===== src/rtl/uartb_tx_burst_pkg.sv =====
// Shared types and constants for the UARTB burst transmit path:
// transmitter states, config field offsets and async frame constants.
package uartb_tx_burst_pkg;

   typedef enum logic [2:0] {
      ST_IDLE   = 3'd0,
      ST_START  = 3'd1,
      ST_DATA   = 3'd2,
      ST_PARITY = 3'd3,
      ST_STOP   = 3'd4
   } tx_state_e;

   // Config flag positions, counted upward from bit DIVW of the write word
   localparam int CFG_BURST_OFS  = 0;
   localparam int CFG_PAREN_OFS  = 1;
   localparam int CFG_PARODD_OFS = 2;

   localparam logic START_LVL = 1'b0;
   localparam logic STOP_LVL  = 1'b1;
   localparam logic IDLE_LVL  = 1'b1;
   localparam int   DATA_BITS = 8;

   function automatic logic frame_parity(input logic [7:0] b, input logic odd);
      return (^b) ^ odd;
   endfunction

endpackage


===== src/rtl/uartb_tx_burst_fifo.sv =====
// Byte FIFO with a multi-byte push port (0..NB bytes per cycle) and a
// single-byte pop; push and pop in one cycle are both honoured.
module uartb_tx_burst_fifo #(
   parameter int DEPTH = 8,
   parameter int NB    = 4
) (
   input  logic                       clk,
   input  logic                       rst_n,
   input  logic [$clog2(NB+1)-1:0]    push_cnt,
   input  logic [NB*8-1:0]            push_data,
   input  logic                       pop,
   output logic [7:0]                 head,
   output logic [$clog2(DEPTH):0]     level,
   output logic                       empty
);

   localparam int AW = $clog2(DEPTH);
   localparam int LW = AW + 1;

   logic [7:0]    mem [DEPTH];
   logic [AW-1:0] wr_ptr;
   logic [AW-1:0] rd_ptr;

   // Storage carries no reset; only pointers and occupancy define content
   always_ff @(posedge clk) begin
      for (int i = 0; i < NB; i++) begin
         if (i < int'(push_cnt))
            mem[wr_ptr + AW'(i)] <= push_data[8*i +: 8];
      end
   end

   always_ff @(posedge clk) begin
      if (!rst_n) begin
         wr_ptr <= '0;
         rd_ptr <= '0;
         level  <= '0;
      end else begin
         wr_ptr <= wr_ptr + AW'(push_cnt);
         if (pop)
            rd_ptr <= rd_ptr + AW'(1);
         level <= level + LW'(push_cnt) - LW'(pop);
      end
   end

   assign head  = mem[rd_ptr];
   assign empty = (level == '0);

endmodule


===== src/rtl/uartb_tx_burst.sv =====
// UARTB transmit path: config register, all-or-nothing write acceptance into
// a byte FIFO, and a baud/bit-counted frame serialiser driving txd.
module uartb_tx_burst
   import uartb_tx_burst_pkg::*;
#(
   parameter int DW         = 32,
   parameter int DIVW       = 9,
   parameter int FIFO_DEPTH = 8
) (
   input  logic                          clk,
   input  logic                          rst_n,
   input  logic [DW-1:0]                 d,
   input  logic                          wrtx,
   input  logic                          wrbaud,
   output logic                          txd,
   output logic                          thre,
   output logic                          tend,
   output logic [$clog2(FIFO_DEPTH):0]   level,
   output logic                          ovf,
   output tx_state_e                     fsm_state
);

   localparam int NB = DW / 8;
   localparam int LW = $clog2(FIFO_DEPTH) + 1;
   localparam int CW = $clog2(NB + 1);

   // Write side: wrtx is a one-cycle strobe with no back-pressure. thre says
   // a wrtx issued now will be taken; a wrtx without room is dropped whole and
   // latches ovf. There is no pop-side handshake beyond the FIFO itself.
   logic [DIVW-1:0] div_q;
   logic            burst_q;
   logic            paren_q;
   logic            parodd_q;

   logic [LW-1:0]   need;
   logic [LW-1:0]   free;
   logic            room;
   logic [CW-1:0]   push_cnt;
   logic            pop;
   logic [7:0]      head;
   logic            empty;

   assign need     = burst_q ? LW'(NB) : LW'(1);
   assign free     = LW'(FIFO_DEPTH) - level;
   assign room     = (free >= need);
   assign push_cnt = (wrtx && room) ? (burst_q ? CW'(NB) : CW'(1)) : '0;

   always_ff @(posedge clk) begin
      if (!rst_n) begin
         div_q    <= '0;
         burst_q  <= 1'b0;
         paren_q  <= 1'b0;
         parodd_q <= 1'b0;
      end else if (wrbaud) begin
         div_q    <= d[DIVW-1:0];
         burst_q  <= d[DIVW + CFG_BURST_OFS];
         paren_q  <= d[DIVW + CFG_PAREN_OFS];
         parodd_q <= d[DIVW + CFG_PARODD_OFS];
      end
   end

   // A drop in the same cycle as a config write still leaves ovf set
   always_ff @(posedge clk) begin
      if (!rst_n)
         ovf <= 1'b0;
      else if (wrtx && !room)
         ovf <= 1'b1;
      else if (wrbaud)
         ovf <= 1'b0;
   end

   uartb_tx_burst_fifo #(
      .DEPTH (FIFO_DEPTH),
      .NB    (NB)
   ) u_fifo (
      .clk       (clk),
      .rst_n     (rst_n),
      .push_cnt  (push_cnt),
      .push_data (d[NB*8-1:0]),
      .pop       (pop),
      .head      (head),
      .level     (level),
      .empty     (empty)
   );

   // Frame registers: timing and parity are frozen at pop time
   tx_state_e       state_q,  state_n;
   logic [DIVW-1:0] baud_q,   baud_n;
   logic [2:0]      bit_q,    bit_n;
   logic [7:0]      shreg_q,  shreg_n;
   logic            txd_q,    txd_n;
   logic [DIVW-1:0] fdiv_q,   fdiv_n;
   logic            fparen_q, fparen_n;
   logic            fpar_q,   fpar_n;
   logic            bit_done;
   logic            load;

   assign bit_done = (baud_q == fdiv_q);

   always_comb begin
      state_n  = state_q;
      baud_n   = baud_q;
      bit_n    = bit_q;
      shreg_n  = shreg_q;
      txd_n    = txd_q;
      fdiv_n   = fdiv_q;
      fparen_n = fparen_q;
      fpar_n   = fpar_q;
      pop      = 1'b0;
      load     = 1'b0;

      if (state_q != ST_IDLE)
         baud_n = bit_done ? '0 : baud_q + DIVW'(1);

      case (state_q)
         ST_IDLE: begin
            txd_n = IDLE_LVL;
            if (!empty)
               load = 1'b1;
         end
         ST_START: begin
            if (bit_done) begin
               state_n = ST_DATA;
               bit_n   = '0;
               txd_n   = shreg_q[0];
            end
         end
         ST_DATA: begin
            if (bit_done) begin
               if (bit_q == 3'(DATA_BITS - 1)) begin
                  state_n = fparen_q ? ST_PARITY : ST_STOP;
                  txd_n   = fparen_q ? fpar_q : STOP_LVL;
               end else begin
                  bit_n   = bit_q + 3'd1;
                  shreg_n = shreg_q >> 1;
                  txd_n   = shreg_q[1];
               end
            end
         end
         ST_PARITY: begin
            if (bit_done) begin
               state_n = ST_STOP;
               txd_n   = STOP_LVL;
            end
         end
         ST_STOP: begin
            if (bit_done) begin
               if (!empty) begin
                  load = 1'b1;
               end else begin
                  state_n = ST_IDLE;
                  txd_n   = IDLE_LVL;
               end
            end
         end
         default: begin
            state_n = ST_IDLE;
            txd_n   = IDLE_LVL;
         end
      endcase

      // Start of a new frame, from IDLE or straight out of STOP
      if (load) begin
         pop      = 1'b1;
         state_n  = ST_START;
         baud_n   = '0;
         shreg_n  = head;
         txd_n    = START_LVL;
         fdiv_n   = div_q;
         fparen_n = paren_q;
         fpar_n   = frame_parity(head, parodd_q);
      end
   end

   always_ff @(posedge clk) begin
      if (!rst_n) begin
         state_q  <= ST_IDLE;
         baud_q   <= '0;
         bit_q    <= '0;
         shreg_q  <= '0;
         txd_q    <= IDLE_LVL;
         fdiv_q   <= '0;
         fparen_q <= 1'b0;
         fpar_q   <= 1'b0;
      end else begin
         state_q  <= state_n;
         baud_q   <= baud_n;
         bit_q    <= bit_n;
         shreg_q  <= shreg_n;
         txd_q    <= txd_n;
         fdiv_q   <= fdiv_n;
         fparen_q <= fparen_n;
         fpar_q   <= fpar_n;
      end
   end

   assign txd       = txd_q;
   assign thre      = room;
   assign tend      = (state_q == ST_IDLE) && empty;
   assign fsm_state = state_q;

endmodule

===== config.mk =====
export PLATFORM = asap7
export DESIGN_NAME = uartb_tx_burst
export DESIGN_NICKNAME = d
export VERILOG_FILES = /design/src/rtl/uartb_tx_burst_pkg.sv /design/src/rtl/uartb_tx_burst_fifo.sv /design/src/rtl/uartb_tx_burst.sv
export SDC_FILE = /design/constraint.sdc
export NUM_CORES = 1
export LEC_CHECK = 0
export BUFFER_PORTS_ARGS = -buffer_cell BUFx2_ASAP7_75t_R
export CAP_MARGIN = 20
export CORE_MARGIN = 1
export CORE_UTILIZATION = 40
export CORNER = BC
export DETAILED_ROUTE_END_ITERATION = 16
export REMOVE_ABC_BUFFERS = 1
export SYNTH_ARGS = -nofsm -noshare
export SYNTH_HDL_FRONTEND = slang
export SYNTH_SLANG_ARGS = --single-unit

===== constraint.sdc =====
# times in ps, capacitances in fF
create_clock -name clk -period 695 [get_ports clk]
set_clock_uncertainty 10 [all_clocks]
set_input_delay 0 -clock clk [delete_from_list [all_inputs] [get_ports clk]]
set_output_delay 0 -clock clk [all_outputs]
set_load 2 [all_outputs]

After elaboration in Yosys (flattened, before gate mapping)
Memories as Yosys holds them, arrays and structs flattened. A register that Yosys moved wholly into a read port is not among the register bits.
Index checks and enable logic that the tools add are counted.
{"block": "word_totals", "regBits": 58, "wordCells": 121, "inputBits": 36, "ram_bits": 64, "n_memories": 1, "output_inout_bits": 11}
{"name": "u_fifo.mem", "words": 8, "width": 8, "rd": 1, "rd_clocked_by_memory_dff": 1, "write_ports": 4, "line": "uartb_tx_burst_fifo.sv:20", "source": "logic [7:0] mem [DEPTH];"}
{"block": "classes", "n_lt_le_gt_ge": 5, "n_eq_ne": 21, "add_sub_neg": 10, "n_reduce_logical": 18, "bitwise_logic": 3, "mux": 46}
{"op": "$mux 3", "n": 15}
{"op": "$mux 8", "n": 4}
{"op": "$mux 1", "n": 22}
{"op": "$ne 2x2->1 const B", "n": 9}
{"op": "$ne 3x3->1 const B", "n": 6}
{"op": "$pmux 3 s5", "n": 1}
{"op": "$reduce_and 7->1", "n": 2}
{"op": "$add 3x1->3 const B", "n": 3}
{"op": "$add 9x1->9 const B", "n": 1}
{"op": "$eq 9x9->1", "n": 1}
{"op": "$mux 9", "n": 1}
{"op": "$reduce_bool 2->1", "n": 4}
{"op": "$reduce_xor 8->1", "n": 1}
{"op": "$add 3x2->3 const B", "n": 2}
{"op": "$eq 3x2->1 const B", "n": 2}
{"op": "$eq 3x3->1 const B", "n": 2}
{"op": "$lt 1x3->1 const A", "n": 2}
{"op": "$lt 2x3->1 const A", "n": 2}
{"op": "$pmux 3 s2", "n": 1}
{"op": "$reduce_and 5->1", "n": 1}
{"op": "$add 4x3->4", "n": 1}
{"op": "$ge 4x3->1", "n": 1}
{"op": "$logic_not 4->1", "n": 1}
{"op": "$pmux 1 s4", "n": 1}
{"op": "14 further kinds", "n": 17}

Longest topological paths before layout
Gate-level depths: netlist of run 1.
{"block": "depth", "depth_word": 7, "mapped_depth": 11, "mapped_depth_nobuf": 11}

By module
A second synthesis of run 1 with hierarchy kept.
{"block": "unflattened", "cells_unflattened": 1024, "hier_area_um2": 129.820}
{"module": "uartb_tx_burst_fifo", "area_per_inst_um2": 90.236, "seq_area_each_um2": 22.453, "instances": 1, "cells_per_inst": 742}
{"module": "uartb_tx_burst", "area_per_inst_um2": 39.585, "seq_area_each_um2": 13.997, "instances": 1, "cells_per_inst": 282}

Worst setup path before layout of run 1
Ideal clock, no wire load.
{"block": "synth_path", "kind": "register -> register", "from": "register baud_q[0]", "to": "register u_fifo.level[2]", "required_time_ps": 670.0, "period_less_slack_ps": 290.5, "arrival_time_ps": 265.5, "stages_incl_launch_ff": 11, "setup_ps": 15.0, "slack_ps": 404.5, "path_buffers": 0, "path_cell_list": "DFFHQNx1 -> XNOR2x2 -> AND5x1 -> AO21x1 -> NAND2x1 -> XNOR2x2 -> NAND2x1 -> FAx1 -> XNOR2x2 -> XNOR2x2 -> AND2x2"}
{"block": "synth_via", "elab_chain_len": 5}
{"item": "from (decl)", "line": "uartb_tx_burst.sv:88", "source": "logic [DIVW-1:0] baud_q, baud_n;"}
{"item": "from (signal assigned)", "line": "uartb_tx_burst.sv:187", "source": "baud_q <= baud_n;"}
{"item": "$eq 9x9->1", "line": "uartb_tx_burst.sv:98", "source": "assign bit_done = (baud_q == fdiv_q);"}
{"item": "$mux 1", "line": "uartb_tx_burst.sv:147", "source": "if (bit_done) begin"}
{"item": "$pmux 1 s2", "line": "uartb_tx_burst.sv:115", "source": "case (state_q)"}
{"item": "$mux 1", "line": "uartb_tx_burst.sv:163", "source": "if (load) begin"}
{"item": "$sub 4x1->4", "line": "uartb_tx_burst_fifo.sv:41", "source": "level <= level + LW'(push_cnt) - LW'(pop);"}
{"item": "to (signal assigned)", "line": "uartb_tx_burst_fifo.sv:41"}
{"item": "to (decl)", "line": "uartb_tx_burst_fifo.sv:13", "source": "output logic [$clog2(DEPTH):0] level,"}
Every way passes these cells.
A chain may end at the register's enable or synchronous reset.

==> results.cfg, run 1 <==
[detailed_routing]
vias_per_cell = 8.119
vias = 10246
first_pass_iters = 4
post-route-drc-count = 0
wl_per_cell_um = 2.654
drt_iter0_markers = 339
ant_nets = 0
wl_mm = 3.349

[synth]
synth_fa_ha_area_share_pct = 0.1730
synthXorXnorAreaFrac_pct = 2.718
synthSimpleGateAreaFrac_pct = 22.23
yosysTopAreaCell = DFFHQNx1
synthCells = 977
synth_cell_types = 38
yosys_warnings = 1
ys_seq_area_share_pct = 30.89
synth_top_area_share_pct = 30.89
synth_comb_area_leader = compound AO/OA/AOI/OAI gates
synth.avg_cell_area_um2 = 0.1208
netlist_top_cells_area = DFFHQNx1 (31%), OA211x2 (9.9%), AO21x1 (8.6%)
ys_ff_latch = 125
synth_compound_area_share_pct = 36.36
synth_area_um2 = 118.0

[die]
dieArea_um2 = 367.7
die_x_um = 19.18
fp.dieH_um = 19.18
num_io_pins = 47
rows = 63
core_um2 = 291.2
start_util_pct = 40.52

[worst_setup_path]
max_stage_delay_ps = 106
r2r_end = u_fifo.mem[6][7]
path_delay_family = flip-flops
cp_max_fo = 36
reg2reg_slack_ps = 260
worstPathCellList = INVx1, AND3x1, AOI21x1, NAND2x1, OA21x2
crit_type = reg -> reg
end_kind = flip-flop
critPathCapture = u_fifo.mem[6][7]
worstSetupPathDepth = 5
cp_slowest_cell = DFFHQNx1
critPathLaunchType = flip-flop
critPathLaunch = u_fifo.wr_ptr[0]
rr_worst_depth = 5
critPathRequiredTime_ps = 739
cp_data_arrival_time_ps = 478
r2r_start = u_fifo.wr_ptr[0]
critPathBufInv = 1

[power_and_ir_drop]
powerDensity_nw_per_um2 = 12100
vdd_drop_max_uv = 3065
power_w = 0.001657
leakage_nw = 86.81

[timing]
rsz0062_at_grt = false
tightestPinTransition_ps = 188.8
setup_viol = 0
finalMaxSlewViolations = 0
layout_min_cycle_time_ps = 434.7
tns_ps = 0
fin_crit_sh_pct = 62.54
slew_headroom_pct = 41.01
finalHoldViolCount = 0
max_freq_mhz = 2301

[global_routing]
gr-total-overflow = 0
grt_use_total_pct = 10.93
grt_pass1_wl_mm = 4.944
grt_max_degree = 49
grt_pass1_vias = 8847

[min_path]
worstHoldPathType = in -> reg
min_path_cells = 5

[clocking]
cts_tree = done
cts_buffers = 17
clkSinkCount = 125
htreeDepth = 4
root_buffer = BUFx4
cts_resized = 0
cts_max_path_buffers = 2
clock_latency_ps = 64
clkTransAtPathRegs_ps = 13

[place]
port_buffers = 46
hpwl_mm = 2.143
routabilityCongestion = 0.5889

[layout]
final_common_cell = BUFx2
fin_util_pct = 47.02
syn_to_final_growth_pct = 16.04
antenna_cells = 0
drive_above_1_share_pct = 47.01
nets = 1160
final_cell_mix = BUFx2 (193), DFFHQNx1 (125), AO21x1 (116)

[flow_run]
max_cap_violations = 0

[status]
status = finished, final reports clean
[worst register-to-register path: stages, from the launching register on]
cell and delay [ps]:
DFFHQNx1 106, INVx1 107, AND3x1 86, AOI21x1 74, NAND2x1 24, OA21x2 18
[final cells by class]
| class | instances | area, um2 |
|---|---|---|
| fill | 1555 | 154.3 |
| multi-input combinational | 705 | 72.55 |
| sequential | 125 | 36.45 |
| timing repair buffer | 195 | 14.24 |
| clock buffer | 19 | 4.243 |
| tap | 126 | 3.674 |
| inverter | 79 | 3.514 |
| clock inverter | 13 | 2.245 |
[metrics by stage]
| step | setup WS (ps) | instances | area, um2 | hold WS [ps] |
|---|---|---|---|---|
| final | 260.3 | 1262 | 136.9 | 1.138 |
| after CTS | 272.6 | 1262 | 136.9 | 0.2269 |
| after detailed placement | 275.3 | 1083 | 119.7 | 11.62 |
| after floorplan | 286.8 | 909 | 112.5 | -14.70 |
| after global routing | 248.9 | 1262 | 136.9 | 0.3499 |
| after global placement | 281.1 | 1083 | 119.7 | 11.15 |
[kinds of logic after synthesis]
| logic type | after synthesis |
|---|---|
| AO/OA/AOI/OAI | 392 |
| AND/OR/NAND/NOR | 292 |
| buffers and inverters | 147 |
| flip-flops | 125 |
| XOR/XNOR | 20 |
| adder cells (fa/ha/maj) | 1 |
[repair_timing]
| action | in CTS | in global routing |
|---|---|---|
| hold endpoints to repair | 100 | 0 |
| setup buffers | 0 | 0 |
| hold buffers | 147 | 0 |
[how the worst min path moves through the flow]
stage                            end    from  slack (ps)
floorplan                        txd   rst_n         -15
global placement                 ovf  wrbaud          11
detailed placement               ovf  wrbaud          12
CTS                 u_fifo.mem[3][2]   d[18]         0.2
global route        u_fifo.mem[3][2]   d[18]         0.3
finish              u_fifo.mem[3][2]   d[18]           1
[power by group]
| group | total, W | leakage (nW) | internal [W] | switching (W) |
|---|---|---|---|---|
| registers | 0.000551 | 19.4 | 0.000458 | 0.0000927 |
| clock network | 0.000335 | 5.28 | 0.000190 | 0.000145 |
| logic | 0.000771 | 62.2 | 0.000424 | 0.000347 |
| total | 0.00166 | 86.8 | 0.00107 | 0.000584 |
[Yosys cell counts (all sizes together)]
cell and instances:
DFFHQN 125, AO21 116, NAND2 104, OA211 100, OA21 87, INV 79
BUF 68, AND2 55, OR3 42, AND3 40, AO221 27, OR2 23
AO32 21, NOR2 17, XNOR2 17, OA22 12, AOI21 8, OAI21 8
AOI211 7, AND5 5, OAI22 3, XOR2 3, AND4 2, NAND3 2
AO211 1, AOI22 1, FA 1, NOR3 1, OA222 1, OR4 1
[per-layer routing]
| layer | wire, um | vias up | GRT usage (%) |
|---|---|---|---|
| M7 | 0 | - | 0 |
| M6 | 2 | 0 | 0 |
| M5 | 69 | 6 | 2.129 |
| M4 | 403 | 89 | 3.375 |
| M3 | 1548 | 749 | 21.15 |
| M2 | 1325 | 5596 | 26.59 |
| M1 | - | 3806 | - |
[sequential cells by signal, indices dropped and copies added (netlist names), named ones only]
| signal | flops |
|---|---|
| u_fifo.wr_ptr | 3 |
| baud_q | 9 |
| shreg_q | 8 |
| fpar_q | 1 |
| fdiv_q | 9 |
| burst_q | 1 |
| paren_q | 1 |
| u_fifo.level | 4 |
| fparen_q | 1 |
| div_q | 9 |
| txd | 1 |
| fsm_state | 3 |
| parodd_q | 1 |
| u_fifo.mem | 64 |
| bit_q | 3 |
| u_fifo.rd_ptr | 3 |
| ovf | 1 |
Power figures use the tool's default switching activity.
==> inputs of run 2 (changes only) <==
--- a/config.mk
+++ b/config.mk
@@ -5,6 +5,7 @@
 export SDC_FILE = /design/constraint.sdc
 export NUM_CORES = 1
 export LEC_CHECK = 0
+export ABC_AREA = 1
 export BUFFER_PORTS_ARGS = -buffer_cell BUFx2_ASAP7_75t_R
 export CAP_MARGIN = 20
 export CORE_MARGIN = 1
==> constraint.sdc (replaced) <==
# times in ps, capacitances in fF
create_clock -name clk -period 440 [get_ports clk]
set_clock_uncertainty 10 [all_clocks]
set_input_delay 0 -clock clk [delete_from_list [all_inputs] [get_ports clk]]
set_output_delay 0 -clock clk [all_outputs]
set_load 2 [all_outputs]
==> results.cfg, run 2 <==
[power_and_ir_drop]
seq_power_share_pct = 29.2
switchingPower_w = 0.001116
vdd_drop_max_uv = 5477
p_comb_share_pct = 51.0
powerDensity_nw_per_um2 = 18780
intPower_w = 0.001817
pwr-share-clk_pct = 19.8
switching_share_pct = 38.04
leakage_nw = 96.43

[clocking]
cts_buffers = 17
clkTransAtPathRegs_ps = 13
htreeDepth = 4
cts_resized = 0
clkSinkCount = 125
root_buffer = BUFx4
cts_tree = done
cts_max_path_buffers = 2
clock_latency_ps = 67

[synth]
synthCells = 1081
synth_top_area_share_pct = 28.46
yosysMostFrequentCell = AO21x1
async_reset_ff_share_pct = 0
ys_seq_area_share_pct = 28.46
synth_cell_types = 36
yosys-top-cells-count = AO21x1 (180), DFFHQNx1 (125), NAND2x1 (121)
synthFlopType = DFFHQNx1
synth.avg_cell_area_um2 = 0.1185
synth_area_um2 = 128.1
yosys_warnings = 1
yosysTopAreaCell = DFFHQNx1
netlist_top_cells_area = DFFHQNx1 (28%), AO21x1 (12%), NAND2x1 (8.3%)
ys_ff_latch = 125

[global_routing]
gr-total-overflow = 0
grt_max_degree = 40
grt_pass1_vias = 10179
grt_use_total_pct = 11.39
grt_pass1_wl_mm = 5.484

[timing]
finalHoldViolCount = 0
holdWs_ps = 0.4590
finalMaxSlewViolations = 0
rsz0062_at_grt = false
layout_min_cycle_time_ps = 399.8
fin_crit_sh_pct = 90.87
setup_viol = 0
tns_ps = 0
slew_headroom_pct = 41.70
tightestPinTransition_ps = 186.6
max_freq_mhz = 2501

[worst_setup_path]
critPathLaunch = u_fifo.level[2]
crit_top_cell = NAND2x1
cp_slowest_cell = DFFHQNx1
worstSetupPathDepth = 12
crit_type = reg -> reg
critPathBufInv = 4
r2r_start = u_fifo.level[2]
max_stage_delay_ps = 75
critPathLaunchType = flip-flop
end_kind = flip-flop
critPathCapture = u_fifo.mem[4][2]
path_delay_family = simple AND/OR/NAND/NOR gates
cp_max_fo = 39
critPathRequiredTime_ps = 491
reg2reg_slack_ps = 40
rr_worst_depth = 12
cp_data_arrival_time_ps = 451
r2r_end = u_fifo.mem[4][2]
worstPathCellList = NOR2x1, NAND2x1, NAND2x1, AOI21x1, AND3x1, NAND2x1, INVx1, BUFx3, AO21x1, BUFx2, AOI22x1, BUFx2

[detailed_routing]
ant_nets = 0
vias = 11219
post-route-drc-count = 0
first_pass_iters = 4
vias_per_cell = 7.514
wl_per_cell_um = 2.456
wl_m3_mm = 1.885
drt_iter0_markers = 172
wl_mm = 3.667
wl_m4_um = 337
wl_m2_mm = 1.332

[layout]
antenna_cells = 0
nFillCells = 1674
seq_area_um2 = 36.45
regMostFlops = u_fifo.mem
nets = 1387
final_common_cell = BUFx2
final_cell_mix = BUFx2 (310), AO21x1 (180), DFFHQNx1 (125)
largest_register_ff_count = 64
multi_input_area_um2 = 80.48
drive_above_1_share_pct = 35.95
syn_to_final_growth_pct = 21.92

[min_path]
worstHoldPathType = in -> reg

[flow_run]
max_cap_violations = 0

[place]
routabilityCongestion = 0.5922
hpwl_mm = 2.350
port_buffers = 46

[status]
status = finished, final reports clean

[die]
num_io_pins = 47
dieArea_um2 = 395.8
fp.dieH_um = 19.89
start_util_pct = 40.96
die_x_um = 19.89
core_um2 = 312.7
rows = 65
-- run 2: cell families (layout without fill, tap and decap cells) --
kind of cell / Yosys count / in the layout / synth area share [%]
compound gates: 456 / 456 / 38.53
simple gates: 293 / 293 / 21.64
buf+inv: 186 / 468 / 8.708
flops: 125 / 125 / 28.46
xor+xnor: 20 / 20 / 2.504
fa+ha+maj: 1 / 1 / 0.1594
-- run 2: worst min-delay path by stage --
stage / startpoint / to / depth (start not counted)
CTS: wrtx / u_fifo.wr_ptr[0] / 5
finish: wrtx / u_fifo.level[0] / 7
global placement: d[31] / u_fifo.mem[2][7] / 3
detailed placement: d[31] / u_fifo.mem[2][7] / 3
global route: wrtx / u_fifo.level[0] / 7
floorplan: wrbaud / div_q[1] / 1
-- run 2: area by class of cell --
type | count | share of cell area [%]
Clock buffer | 24 | 3.548
Clock inverter | 8 | 0.4575
Inverter | 108 | 3.165
Multi-Input combinational cell | 770 | 51.54
Sequential cell | 125 | 23.34
Tap cell | 130 | 2.427
Timing Repair Buffer | 328 | 15.53
-- run 2: what timing repair did --
item	4_1_cts	5_1_grt
hold buffers	248	15
hold endpoints to repair	102	28
setup buffers	0	0
-- run 2: per-layer routing --
layer | part of all wire [%] | vias to the layer above | global-route usage [%]
M2 | 36 | 6154 | 24.30
M4 | 9.2 | 93 | 2.443
M5 | 2.9 | 2 | 2.948
M6 | 0.082 | 0 | 0
M7 | 0 | - | 0
M1 | - | 4246 | -
M3 | 51 | 724 | 25.11
-- run 2: worst reg2reg max path, stage by stage, from the launching register on --
cell	delay [ps]
DFFHQNx1	75
NOR2x1	19
NAND2x1	13
NAND2x1	9
AOI21x1	34
AND3x1	55
NAND2x1	37
INVx1	25
BUFx3	37
AO21x1	46
BUFx2	14
AOI22x1	7
BUFx2	17
-- run 2: stage by stage --
| stage | power (W) | utilization, % | cells | instance area, um2 | setup slack, ps |
|---|---|---|---|---|---|
| floorplan | 0.002029 | - | 1003 | 121.9 | 8.612 |
| global placement | 0.002215 | 41.80 | 1198 | 130.7 | 69.58 |
| detailed placement | 0.002218 | 41.80 | 1198 | 130.7 | 65.95 |
| CTS | 0.002918 | 49.59 | 1478 | 155.1 | 52.88 |
| global route | 0.003016 | 49.93 | 1493 | 156.2 | 34.93 |
| finish | 0.002933 | 49.93 | 1493 | 156.2 | 40.17 |
-- run 2: power groups by stage --
| stage | logic (W) | registers, W | clock network (W) |
|---|---|---|---|
| global route | 0.00156 | 0.000863 | 0.000597 |
| detailed placement | 0.00135 | 0.000867 | 0 |
| global placement | 0.00135 | 0.000870 | 0 |
| finish | 0.00150 | 0.000855 | 0.000581 |
| CTS | 0.00148 | 0.000854 | 0.000580 |
| floorplan | 0.00116 | 0.000869 | 0 |
==> inputs of run 3 (changes only) <==
==> constraint.sdc (replaced) <==
# times in ps, capacitances in fF
create_clock -name clk -period 420 [get_ports clk]
set_clock_uncertainty 10 [all_clocks]
set_input_delay 0 -clock clk [delete_from_list [all_inputs] [get_ports clk]]
set_output_delay 0 -clock clk [all_outputs]
set_load 2 [all_outputs]
==> results.cfg, run 3 (same netlist as run 2, synthesis figures left out) <==
[status]
status = finished, final reports clean

[detailed_routing]
post-route-drc-count = 0
drt_iter0_markers = 188
wl_per_cell_um = 2.410
vias = 11092
wl_mm = 3.598
first_pass_iters = 4
ant_nets = 0
vias_per_cell = 7.429

[timing]
setup_viol = 0
fin_crit_sh_pct = 91.91
layout_min_cycle_time_ps = 386.0
tns_ps = 0
finalMaxSlewViolations = 0
fin_ws_ps = 33.98
finalHoldViolCount = 0
max_freq_mhz = 2591
slew_headroom_pct = 42.46
tightestPinTransition_ps = 184.1
rsz0062_at_grt = false

[min_path]
worstHoldPathType = in -> reg
min_from = d[11]

[power_and_ir_drop]
vdd_drop_max_uv = 5020
powerDensity_nw_per_um2 = 19440
leakage_nw = 96.47
power_w = 0.003033

[die]
rows = 65
dieArea_um2 = 395.8
fp.dieH_um = 19.89
start_util_pct = 40.96
num_io_pins = 47
die_x_um = 19.89
core_um2 = 312.7

[worst_setup_path]
crit_type = reg -> reg
critPathLaunchType = flip-flop
critPathLaunch = u_fifo.level[2]
critPathRequiredTime_ps = 468
r2r_start = u_fifo.level[2]
end_kind = flip-flop
cp_max_fo = 16
cp_data_arrival_time_ps = 434

[clocking]
clkTransAtPathRegs_ps = 14
root_buffer = BUFx4
cts_max_path_buffers = 2
clkSinkCount = 125
clock_latency_ps = 64
htreeDepth = 4
cts_tree = done
cts_buffers = 17

[layout]
regMostFlops = u_fifo.mem
drive_above_1_share_pct = 35.95
nets = 1387
final_cells = 1493
syn_to_final_growth_pct = 21.79
largest_register_ff_count = 64
final_cell_mix = BUFx2 (305), AO21x1 (180), DFFHQNx1 (125)
final_area_um2 = 156.0
nFillCells = 1696
final_common_cell = BUFx2
antenna_cells = 0

[global_routing]
grt_pass1_wl_mm = 5.449
grt_pass1_vias = 10151
grt_max_degree = 40
gr-total-overflow = 0
grt_use_total_pct = 11.25

[place]
port_buffers = 46
pre_cts_ws_ps = 65.70
routabilityCongestion = 0.5895
place_inst = 1203
hpwl_mm = 2.331
place_area_um2 = 131.3

[flow_run]
max_cap_violations = 0
==> run 3: cell count changes in the layout (fill, tap and decap cells not counted), moves of 2 or more <==
cell,change
BUFx2,-5
BUFx3,+3
BUFx6f,+2
INVx3,-3
INVx5,+4
INVx6,+2
==> run 3: report_power, final <==
part / internal (W) / switching [W]
clock network: 0.000343 / 0.000231
registers: 0.000757 / 0.000132
logic: 0.000757 / 0.000814
==> run 3: path summary, 6_finish.rpt <==
| check | cells past startpoint | endpoint | slack [ps] |
|---|---|---|---|
| max | 15 | u_fifo.mem[7][7] | 34 |
| min | 8 | u_fifo.mem[3][3] | 2 |
| max reg2reg | 15 | u_fifo.mem[7][7] | 34 |
| min reg2reg | 1 | fdiv_q[6] | 23 |
==> run 3: repair_timing <==
action	4_1_cts	5_1_grt
hold buffers	250	8
gates resized for setup	0	0
setup buffers	0	0
hold endpoints to repair	102	22
endpoints found under the setup margin	0	0
==> run 3: layout make-up <==
cell class	instances	area (um2)	area share, %
Inverter	108	4.943	3.169
Sequential cell	125	36.45	23.37
Clock inverter	11	1.137	0.7290
Clock buffer	21	4.753	3.047
Tap cell	130	3.791	2.430
Multi-Input combinational cell	770	80.48	51.59
Timing Repair Buffer	328	24.44	15.67
==> run 3: stage by stage <==
stage | utilization (%) | hold WS (ps)
finish | 49.88 | 1.571
global route | 49.88 | 1.219
CTS | 49.69 | -21.85
detailed placement | 41.98 | 9.917
global placement | 41.98 | 10.19
floorplan | - | -14.13
==> run 3: critical path, stage by stage, from the launching register on <==
cell and delay (ps):
DFFHQNx1 75, NOR2x1 17, NAND2x1 12, NAND2x1 9, AOI21x1 34, AND3x1 64, NAND2x1 15, BUFx3 30
NOR2x1 12, BUFx2 16, OAI21x1 6, BUFx2 17, AOI21x1 8, BUFx2 17, OAI22x1 8, BUFx2 16
==> run 3: routing by layer <==
layer,vias to the layer above,wire length (um),track usage [%]
M1,4246,-,-
M2,6125,1305,24.98
M3,668,1888,24.74
M4,53,346,2.443
M5,0,56,1.861
M6,0,0,0
M7,-,0,0
